`src/rtl/bus_uart_tx.sv`:
```
// Memory-mapped 8N1 serial transmitter. Bytes written by the CPU queue in a FIFO and
// are shifted out LSB first; status, divisor and interrupt are visible to firmware.
module bus_uart_tx #(
    parameter logic [15:0] BASE_ADDR = 16'hE000,
    parameter int unsigned DEPTH     = 8,
    parameter logic [15:0] BAUD_DIV  = 16'd16
) (
    input  logic        ph2,
    input  logic        reset,
    input  logic [15:0] address,
    input  logic [7:0]  cpu_wdata,
    input  logic        mem_write,
    input  logic        mem_req,
    output logic [7:0]  cpu_rdata,
    output logic        rd_valid,
    output logic        tx,
    output logic        irq
);

    localparam int unsigned     PW       = (DEPTH > 1) ? $clog2(DEPTH) : 1;
    localparam logic [PW-1:0]   LAST_IDX = PW'(DEPTH - 1);
    localparam logic [3:0]      DEPTH_C  = 4'(DEPTH);

    typedef enum logic [1:0] {
        S_IDLE  = 2'd0,
        S_START = 2'd1,
        S_DATA  = 2'd2,
        S_STOP  = 2'd3
    } state_e;

    state_e        state_q;
    logic [7:0]    fifo_q [DEPTH];
    logic [PW-1:0] wr_ptr_q;
    logic [PW-1:0] rd_ptr_q;
    logic [3:0]    count_q;
    logic [3:0]    count_d;
    logic          ovf_q;
    logic [15:0]   div_q;
    logic [15:0]   baud_q;
    logic [2:0]    bit_q;
    logic [7:0]    shift_q;
    logic          tx_q;
    logic          irq_q;
    logic [7:0]    rdata_q;
    logic          rd_valid_q;

    logic          sel_s;
    logic [3:0]    offset_s;
    logic          wr_s;
    logic          rd_s;
    logic          empty_s;
    logic          full_s;
    logic          busy_s;
    logic [15:0]   div_eff_s;
    logic          bit_end_s;
    logic          pop_s;
    logic          push_s;
    logic          push_ok_s;
    logic          ovf_set_s;
    logic          idle_next_s;
    logic [7:0]    status_s;
    logic [7:0]    rdata_s;

    function automatic logic [PW-1:0] ptr_inc(input logic [PW-1:0] p);
        return (p == LAST_IDX) ? {PW{1'b0}} : p + PW'(1);
    endfunction

    assign sel_s       = mem_req && (address[15:4] == BASE_ADDR[15:4]);
    assign offset_s    = address[3:0];
    assign wr_s        = sel_s && mem_write;
    assign rd_s        = sel_s && !mem_write;
    assign empty_s     = (count_q == 4'd0);
    assign full_s      = (count_q == DEPTH_C);
    assign busy_s      = (state_q != S_IDLE);
    assign div_eff_s   = (div_q == 16'd0) ? 16'd1 : div_q;
    assign bit_end_s   = (baud_q == 16'd0);
    // The FSM takes the next byte either from idle or at the end of a stop bit.
    assign pop_s       = !empty_s && ((state_q == S_IDLE) || ((state_q == S_STOP) && bit_end_s));
    assign push_s      = wr_s && (offset_s == 4'd0);
    assign push_ok_s   = push_s && !full_s;
    assign ovf_set_s   = push_s && full_s;
    assign idle_next_s = !pop_s && ((state_q == S_IDLE) || ((state_q == S_STOP) && bit_end_s));
    assign status_s    = {count_q, ovf_q, busy_s, full_s, empty_s};

    assign cpu_rdata = rdata_q;
    assign rd_valid  = rd_valid_q;
    assign tx        = tx_q;
    assign irq       = irq_q;

    // Next FIFO occupancy; a pop on a full FIFO is not credited to a same-edge push.
    always_comb begin
        count_d = count_q;
        if (push_ok_s && !pop_s) begin
            count_d = count_q + 4'd1;
        end else if (!push_ok_s && pop_s) begin
            count_d = count_q - 4'd1;
        end else begin
            count_d = count_q;
        end
    end

    // Register read mux.
    always_comb begin
        rdata_s = 8'h00;
        case (offset_s)
            4'd1:    rdata_s = status_s;
            4'd2:    rdata_s = div_q[7:0];
            4'd3:    rdata_s = div_q[15:8];
            default: rdata_s = 8'h00;
        endcase
    end

    // FIFO storage; contents are meaningless while count is zero so no reset is needed.
    always_ff @(posedge ph2) begin
        if (push_ok_s) begin
            fifo_q[wr_ptr_q] <= cpu_wdata;
        end
    end

    // FIFO pointers and occupancy.
    always_ff @(posedge ph2 or negedge reset) begin
        if (!reset) begin
            wr_ptr_q <= {PW{1'b0}};
            rd_ptr_q <= {PW{1'b0}};
            count_q  <= 4'd0;
        end else begin
            if (push_ok_s) begin
                wr_ptr_q <= ptr_inc(wr_ptr_q);
            end
            if (pop_s) begin
                rd_ptr_q <= ptr_inc(rd_ptr_q);
            end
            count_q <= count_d;
        end
    end

    // Bus-visible registers: divisor, overflow flag and registered read data.
    always_ff @(posedge ph2 or negedge reset) begin
        if (!reset) begin
            div_q      <= BAUD_DIV;
            ovf_q      <= 1'b0;
            rdata_q    <= 8'h00;
            rd_valid_q <= 1'b0;
        end else begin
            rd_valid_q <= rd_s;
            if (rd_s) begin
                rdata_q <= rdata_s;
            end
            if (ovf_set_s) begin
                ovf_q <= 1'b1;
            end else if (rd_s && (offset_s == 4'd1)) begin
                ovf_q <= 1'b0;
            end
            if (wr_s && (offset_s == 4'd2)) begin
                div_q[7:0] <= cpu_wdata;
            end
            if (wr_s && (offset_s == 4'd3)) begin
                div_q[15:8] <= cpu_wdata;
            end
        end
    end

    // Transmit FSM; the divisor is re-sampled at every bit boundary.
    always_ff @(posedge ph2 or negedge reset) begin
        if (!reset) begin
            state_q <= S_IDLE;
            baud_q  <= 16'd0;
            bit_q   <= 3'd0;
            shift_q <= 8'h00;
            tx_q    <= 1'b1;
            irq_q   <= 1'b1;
        end else begin
            irq_q <= (count_d == 4'd0) && idle_next_s;
            case (state_q)
                S_IDLE: begin
                    if (pop_s) begin
                        shift_q <= fifo_q[rd_ptr_q];
                        baud_q  <= div_eff_s - 16'd1;
                        tx_q    <= 1'b0;
                        state_q <= S_START;
                    end else begin
                        tx_q <= 1'b1;
                    end
                end
                S_START: begin
                    if (bit_end_s) begin
                        baud_q  <= div_eff_s - 16'd1;
                        bit_q   <= 3'd0;
                        tx_q    <= shift_q[0];
                        state_q <= S_DATA;
                    end else begin
                        baud_q <= baud_q - 16'd1;
                    end
                end
                S_DATA: begin
                    if (bit_end_s) begin
                        baud_q <= div_eff_s - 16'd1;
                        if (bit_q == 3'd7) begin
                            tx_q    <= 1'b1;
                            state_q <= S_STOP;
                        end else begin
                            bit_q   <= bit_q + 3'd1;
                            shift_q <= {1'b0, shift_q[7:1]};
                            tx_q    <= shift_q[1];
                        end
                    end else begin
                        baud_q <= baud_q - 16'd1;
                    end
                end
                S_STOP: begin
                    if (bit_end_s) begin
                        if (pop_s) begin
                            shift_q <= fifo_q[rd_ptr_q];
                            baud_q  <= div_eff_s - 16'd1;
                            tx_q    <= 1'b0;
                            state_q <= S_START;
                        end else begin
                            tx_q    <= 1'b1;
                            state_q <= S_IDLE;
                        end
                    end else begin
                        baud_q <= baud_q - 16'd1;
                    end
                end
                default: begin
                    tx_q    <= 1'b1;
                    state_q <= S_IDLE;
                end
            endcase
        end
    end

endmodule

```
`config.mk`:
```
export PLATFORM = asap7
export DESIGN_NAME = bus_uart_tx
export DESIGN_NICKNAME = d
export VERILOG_FILES = /design/src/rtl/bus_uart_tx.sv
export SDC_FILE = /design/constraint.sdc
export NUM_CORES = 1
export LEC_CHECK = 0
export CAP_MARGIN = 20
export CORE_AREA = 2 2 16.1 16.3
export CORNER = WC
export CTS_BUF_LIST = BUFx8_ASAP7_75t_R
export DETAILED_ROUTE_END_ITERATION = 7
export DIE_AREA = 0 0 18.1 18.3
export DONT_BUFFER_PORTS = 1
export GPL_ROUTABILITY_DRIVEN = 0
export GPL_TIMING_DRIVEN = 0
export PLACE_DENSITY = 0.83
export SKIP_LAST_GASP = 1
export SLEW_MARGIN = 20
export SYNTH_ARGS = -nofsm -noshare
export SYNTH_HDL_FRONTEND = slang
export SYNTH_SLANG_ARGS = --single-unit
```
`constraint.sdc`:
```
# times in ps, capacitances in fF
create_clock -name ph2 -period 1430 [get_ports ph2]
set_input_delay 71.5 -clock ph2 [delete_from_list [all_inputs] [get_ports ph2]]
set_output_delay 71.5 -clock ph2 [all_outputs]
set_load 5 [all_outputs]
```
==> reports/results.ini, run 1 <==
[status]
status=completed

[pwr]
p_leak_nw=1609
p_per_area_nw_per_um2=1338
power.total_uw=159.0
vdd_drop_max_mv=0.6489

[sta]
setup_violations=0
slew_headroom_pct=58.17
fmax_mhz=1642
rsz0062_at_grt=false
period_share_pct=42.59
fin_crit_ps=609.0
finalSetupTns_ps=0
final-hold-violation-count=0
slew_viol_final=0
skew_ps=10.01
tightest_slew_ps=133.9

[finish]
fillerInstances=1004
drive_above_1_share_pct=38.45
final_common_cell=NAND2x1
fin_area_um2=118.8
diodes=0
areaGrowthSynthToFinish_pct=11.17
fin_nets=907
layout_common_cells=NAND2x1 (100), OA21x2 (97), DFFASRHQNx1 (67), TIEHIx1 (67), DFFHQNx1 (64)

[logic_synthesis]
synthFlopType=DFFASRHQNx1
post_synth.cell_area_avg_um2=0.1353
syn-cell-area_um2=106.9
yosysTopAreaCell=DFFASRHQNx1
ys_seq_elements=131
yosys_warnings=1
netlist_instances=790
yosysSeqAreaShare_pct=41.22
synthTopCellsByArea=DFFASRHQNx1 (24%), DFFHQNx1 (17%), OA21x2 (9.3%), NAND2x1 (8.2%), AO21x1 (4.9%)
synthArstFlopShare_pct=51.15
netlist.area_leader.share_pct=23.76
ys_types=34

[floorplanning]
die-area_um2=331.2
row_count=52
coreArea_um2=197.1
initial_core_util_pct=54.22
num_io_pins=39
die_w_um=18.10
fp.dieH_um=18.30

[route]
wl_m2_um=785
route.m3.wl_mm=1.084
via_per_inst=7.677
wl_m4_um=207
via_count=7646
drtIter0Drc=227
wl_per_cell_um=2.146
first_pass_iters=4
detail-route-antenna-nets=0
drc=0
drt_wl_total_mm=2.137

[clocking]
cts.reportedPaths.clkPinSlew_ps=27
clock-root-buffer=BUFx8
cts_tree=done
clock_path_buffers=2
clock_latency_ps=95
cts_buffers=17
cts_num_sinks=131
h-tree-depth=4

[setup_path]
crit_type=flop to flop
endpoint_kind=flop
crit_required_ps=1487
crit_fanout=10
startpoint_type=flop
crit_arrival_ps=666

[placed_design]
port_buffers=0
place_hpwl_mm=1.521
place_area_um2=112.8

[grt]
overflow=0
track_usage_pct=7.700
grt_pass1_vias=6619
grt_start_max_net_pins=68
grt_pass1_wl_mm=3.341

[job]
maxCapViolations=0

[min_path]
hold_class=primary input to flop

-- registers in the layout, indices dropped and copies added (netlist names) --
name and flops:
rd_ptr_q 3, state_q 2, cpu_rdata 8, tx 1, rd_valid 1, div_q 16, count_q 4, shift_q 8
baud_q 16, fifo_q 64, ovf_q 1, wr_ptr_q 3, irq 1, bit_q 3
-- cell families after synthesis --
group           share of synthesized area [%]
other cells                           0.04092
flops                                   41.22
compound gates                          25.67
simple gates                            21.91
buf+inv                                 6.807
xor+xnor                                4.351
-- worst paths after layout --
path / start / endpoint / slack [ps] / cells after the start
worst max-delay path: baud_q[0] / shift_q[5] / 821 / 8
max in group asynchronous: reset / tx / 1323 / 2
worst min register to register: shift_q[3] / shift_q[3] / 83 / 1
min in group asynchronous: reset / rd_valid / 17 / 2
worst max register to register: baud_q[0] / shift_q[5] / 821 / 8
worst min-delay path: address[1] / ovf_q / 13 / 3
-- report_power, final --
group / total [mW] / switching, mW / internal [mW]
clock network: 0.0776 / 0.0391 / 0.0384
registers: 0.0763 / 0.0000725 / 0.0758
logic: 0.00517 / 0.00323 / 0.000822
-- cell usage after synthesis (all sizes together) (10+ instances only) --
master and instances:
AND4 17, OA21 97, BUF 62, DFFHQN 64, AO21 60, OR3 22
OR4 16, INV 51, AND3 19, NOR2 10, DFFASRHQN 67, AOI21 24
OA211 40, XNOR2 27, AND2 46, OR2 23, NAND2 100
-- layer usage --
metal | track usage (%) | part of all wire (%)
M6 | 0 | 0
M3 | 15.28 | 51
M7 | 0 | 0
M5 | 2.190 | 2.8
M2 | 18.37 | 37
M4 | 1.689 | 9.7
-- metrics by stage --
step,cells,hold slack [ps],utilization (%),setup WS (ps)
floorplan,856,28.66,-,867.8
global placement,960,41.98,57.23,834.6
detailed placement,960,41.20,57.23,831.2
CTS,996,9.666,60.28,828.5
global route,996,9.918,60.28,806.4
finish,996,13.28,60.28,821.0
-- what timing repair did --
item	CTS	global route
setup buffers	0	0
hold endpoints to repair	68	0
hold buffers	4	0
-- worst max-delay path, cell delays in order, from the launching register on --
cell         delay (ps)
DFFASRHQNx1         119
AND4x1               62
AND2x2               66
NAND3x1              57
AO21x1               58
BUFx2                71
OAI21x1              49
OA211x2              70
AOI21x1              20
-- layout make-up --
class | count | area [um2] | area share [%]
plain buffers | 62 | 5.045 | 4.245
well taps | 104 | 3.033 | 2.552
inverters | 51 | 2.231 | 1.877
flip-flops and latches | 131 | 44.06 | 37.08
multi-input cells | 545 | 55.51 | 46.71
tie cells | 67 | 2.931 | 2.466
clock inverters | 14 | 2.479 | 2.086
clock buffers | 18 | 3.149 | 2.650
repair buffers | 4 | 0.3937 | 0.3313
Note: power is estimated with default switching activity, not from simulation.
==> run 2, diff against run 1 <==
Clock period 1430 ps to 630 ps, I/O delays scaled along.
==> run 2 against run 1 <==
  * Wire length rose by 1.7%
  * Global-route usage rose by 0.15 points
  * Critical path type unchanged
  * Combinational power rose by 130%
  * Clock-buffer cell count did not move
  * Critical path depth did not move
==> reports/results.ini, run 2 (synthesis gave the netlist of run 1 again) <==
[sta]
fin_crit_ps=611.1
fmax_mhz=1636
finalSetupTns_ps=0
final-hold-violation-count=0
setup_slack_ps=18.94
slew_viol_final=0
slew_headroom_pct=57.60
skew_ps=10.00
setup_violations=0
rsz0062_at_grt=false
period_share_pct=96.99
tightest_slew_ps=135.7

[min_path]
holdPathStages=2
min_to=fifo_q[3][4]
hold_class=primary input to flop
min_from=cpu_wdata[4]

[setup_path]
crit_type=flop to flop
reg2reg_from=baud_q[0]
endpoint_kind=flop
rr_endpoint=shift_q[5]
worstPathCellList=AND4x1 > AND2x2 > NAND3x1 > AO21x1 > BUFx2 > OAI21x1 > OA211x2 > AOI21x1
r2r_cells=8
crit_required_ps=687
crit_arrival_ps=668
crit_buf_inv=1
slowest_stage=DFFASRHQNx1
crit_fanout=10
rrSetupSlack_ps=19
startpoint_type=flop
worst_path_largest_cell_delay_ps=119
critPathTopFamily=compound AO/OA/AOI/OAI gates

[placed_design]
port_buffers=0
pre_cts_ws_ps=31.23
place_hpwl_mm=1.521

[finish]
diodes=0
largest_reg_flops=64
fin_nets=925
multiInputGateArea_um2=55.51
areaGrowthSynthToFinish_pct=12.49
reg_top3=fifo_q (64), baud_q (16), div_q (16)
final_common_cell=NAND2x1
regMostFlops=fifo_q
drive_above_1_share_pct=39.67
layout_common_cells=NAND2x1 (100), OA21x2 (97), DFFASRHQNx1 (67), TIEHIx1 (67), BUFx2 (66)
fillerInstances=995
seqCellArea_um2=44.06

[route]
wl_m2_um=776
first_pass_iters=4
via_count=7698
top_layer=M5
detail-route-antenna-nets=0
wl_per_cell_um=2.143
via_per_inst=7.592
wl_m4_um=235
route.m3.wl_mm=1.103
drc=0
drtIter0Drc=209
drt_wl_total_mm=2.173

[clocking]
cts_tree=done
clock_path_buffers=2
cts_num_sinks=131
cts.reportedPaths.clkPinSlew_ps=26
postCtsHoldBufs=19
postCtsSetupBuffers=0
clock_latency_ps=95
clock-root-buffer=BUFx8
h-tree-depth=4
cts_buffers=17

[status]
status=completed

[floorplanning]
die_w_um=18.10
num_io_pins=39
row_count=52
die-area_um2=331.2
fp.dieH_um=18.30
coreArea_um2=197.1
initial_core_util_pct=54.22

[grt]
track_usage_pct=7.851
grt_pass1_vias=6712
grt_pass1_wl_mm=3.401
overflow=0
grt_start_max_net_pins=67

[pwr]
p_per_area_nw_per_um2=2995
power.total_uw=360.1
p_leak_nw=1632
vdd_drop_max_mv=1.469

[job]
maxCapViolations=0

run 2: cell count changes in the layout (fill, tap and decap cells not counted):
cell   delta
BUFx2    +17
BUFx8     +1
run 2: layout make-up:
cell class	count	share of cell area, %
timing repair buffer	22	1.504
clock buffer	18	2.619
tie	67	2.437
sequential	131	36.64
tap	104	2.522
clock inverter	14	2.061
multi-input combinational	545	46.16
inverter	51	1.855
buffer	62	4.195
run 2: worst max-delay path by stage:
| stage | slack (ps) | from | cells past startpoint | endpoint |
|---|---|---|---|---|
| CTS | 29 | baud_q[0] | 8 | shift_q[5] |
| floorplan | 103 | baud_q[0] | 8 | shift_q[1] |
| finish | 19 | baud_q[0] | 8 | shift_q[5] |
| global route | 6 | baud_q[0] | 8 | shift_q[0] |
| detailed placement | 31 | baud_q[0] | 8 | shift_q[5] |
| global placement | 35 | baud_q[0] | 8 | shift_q[6] |
run 2: through the flow:
step,util (%),std cells,area [um2],hold WS [ps]
floorplan,-,856,109.8,-11.34
global placement,57.23,960,112.8,1.981
detailed placement,57.23,960,112.8,1.198
CTS,60.89,1011,120.0,0.8881
global route,61.00,1014,120.2,1.409
finish,61.00,1014,120.2,8.518
run 2: metal layers:
| layer | up-vias | GRT usage (%) |
|---|---|---|
| M7 | - | 0 |
| M6 | 0 | 0 |
| M5 | 0 | 2.118 |
| M4 | 69 | 1.677 |
| M3 | 529 | 15.71 |
| M2 | 4226 | 18.71 |
| M1 | 2874 | - |
run 2: where the power goes:
group | leakage, nW | switching (mW) | internal, mW | total, mW
Clock | 84.4 | 0.0885 | 0.0872 | 0.176
Sequential | 401 | 0.000165 | 0.172 | 0.173
Combinational | 1150 | 0.00774 | 0.00290 | 0.0118
==> run 3, diff against run 2 <==
Clock period 630 ps to 700 ps, I/O delays scaled along.
==> run 3 against run 2 <==
  * Flip-flop and latch count did not move
  * Critical path depth did not move
  * Hold slack got worse by 2.6 ps
  * Combinational power fell by 10%
  * Clock-buffer cell count did not move
  * Maximum frequency rose by 0.19%
  * Highest routed layer unchanged
  * Sequential share of layout area rose by 0.067 points
  * Design area fell by 0.18%
  * Register-to-register slack improved by 71 ps
  * Final cell count fell by 0.30%
==> reports/results.ini, run 3 (synthesis gave the netlist of run 1 again) <==
[pwr]
switching_power_uw=86.68
combPwrFrac_pct=3.3
p_seq_share_pct=48.0
internal_power_uw=235.8
p_per_area_nw_per_um2=2701
switching_share_pct=26.74
p_leak_nw=1628
p_clk_share_pct=48.8
vdd_drop_max_mv=1.324

[route]
via_count=7670
via_per_inst=7.587
wl_per_cell_um=2.153
wl_m2_um=792
drc=0
drtIter0Drc=242
drt_wl_total_mm=2.177
route.m3.wl_mm=1.109
wl_m4_um=216
first_pass_iters=4
detail-route-antenna-nets=0

[placed_design]
place_area_um2=112.8
placed_cells=960
port_buffers=0
place_hpwl_mm=1.521

[clocking]
cts.reportedPaths.clkPinSlew_ps=28
cts_tree=done
postCtsHoldBufs=16
clock-root-buffer=BUFx8
cts_num_sinks=131
cts_buffers=17
postCtsSetupBuffers=0
clock_path_buffers=2
h-tree-depth=4
clock_latency_ps=95

[grt]
overflow=0
gr-usage-m4_pct=1.677
use_m2_pct=18.72
grt_start_max_net_pins=65
grt_pass1_vias=6689
grt_pass1_wl_mm=3.402
grt_most_used_layer=M2
grt_use_m3_pct=15.78
track_usage_pct=7.857

[finish]
largest_reg_flops=64
reg_top3=fifo_q (64), baud_q (16), div_q (16)
regMostFlops=fifo_q
fillerInstances=990
final_common_cell=NAND2x1
areaGrowthSynthToFinish_pct=12.29
diodes=0
drive_above_1_share_pct=39.47
fin_nets=922
fin_area_um2=120.0
fin_cells=1011
layout_common_cells=NAND2x1 (100), OA21x2 (97), DFFASRHQNx1 (67), TIEHIx1 (67), DFFHQNx1 (64)

[status]
status=completed

[sta]
tightest_slew_ps=143.1
whs_ps=5.903
fmax_mhz=1640
final-hold-violation-count=0
slew_headroom_pct=55.28
fin_crit_ps=609.9
setup_violations=0
finalSetupTns_ps=0
rsz0062_at_grt=false
slew_viol_final=0
skew_ps=10.16
period_share_pct=87.13

[floorplanning]
initial_core_util_pct=54.22
die-area_um2=331.2
num_io_pins=39
row_count=52
fp.dieH_um=18.30
coreArea_um2=197.1
die_w_um=18.10

[job]
maxCapViolations=0

[setup_path]
crit_fanout=10
crit_type=flop to flop
crit_required_ps=757
endpoint_kind=flop
startpoint_type=flop
crit_arrival_ps=667

[min_path]
hold_class=primary input to flop

-- run 3: cell types whose count changed in the layout (fill, tap and decap cells not counted), sizes merged --
cell,change
BUF,-3
-- run 3: path summary, 6_finish.rpt --
| check | depth (start not counted) | slack, ps | start | end |
|---|---|---|---|---|
| max in group asynchronous | 5 | 583 | reset | state_q[1] |
| min in group asynchronous | 5 | 43 | reset | div_q[4] |
| min | 2 | 6 | cpu_wdata[2] | fifo_q[4][2] |
| max reg2reg | 8 | 90 | baud_q[0] | shift_q[5] |
| max | 8 | 90 | baud_q[0] | shift_q[5] |
| min reg2reg | 1 | 83 | shift_q[3] | shift_q[3] |
-- run 3: power groups by stage --
stage / logic [mW] / registers, mW / clock network, mW
2_1_floorplan: 0.00620 / 0.160 / 0
3_3_place_gp: 0.00714 / 0.160 / 0
3_5_place_dp: 0.00716 / 0.160 / 0
4_1_cts: 0.0102 / 0.155 / 0.159
5_1_grt: 0.0112 / 0.155 / 0.165
6_report: 0.0106 / 0.155 / 0.158
-- run 3: cell type report --
class / count / area (um2) / area share (%)
clock buffers: 18 / 3.149 / 2.624
multi-input cells: 545 / 55.51 / 46.25
plain buffers: 62 / 5.045 / 4.203
tie cells: 67 / 2.931 / 2.442
well taps: 104 / 3.033 / 2.527
clock inverters: 14 / 2.479 / 2.065
flip-flops and latches: 131 / 44.06 / 36.71
inverters: 51 / 2.231 / 1.859
repair buffers: 19 / 1.589 / 1.324
-- run 3: critical path: stages (launching register included) --
cell	delay, ps
DFFASRHQNx1	119
AND4x1	62
AND2x2	67
NAND3x1	57
AO21x1	57
BUFx2	71
OAI21x1	49
OA211x2	70
AOI21x1	20
-- run 3: routing by layer --
metal  up-vias  share of wire (%)
M1        2868                  -
M2        4219                 36
M3         517                 51
M4          66                9.9
M5           0                2.7
M6           0                  0
M7           -                  0
-- run 3: stage by stage --
step	setup slack (ps)	utilization [%]	power, mW
3_3_place_gp	104.6	57.23	0.1673
3_5_place_dp	101.2	57.23	0.1673
5_1_grt	76.36	60.89	0.3314
2_1_floorplan	172.5	-	0.1663
6_report	90.09	60.89	0.3241
4_1_cts	98.52	60.78	0.3243
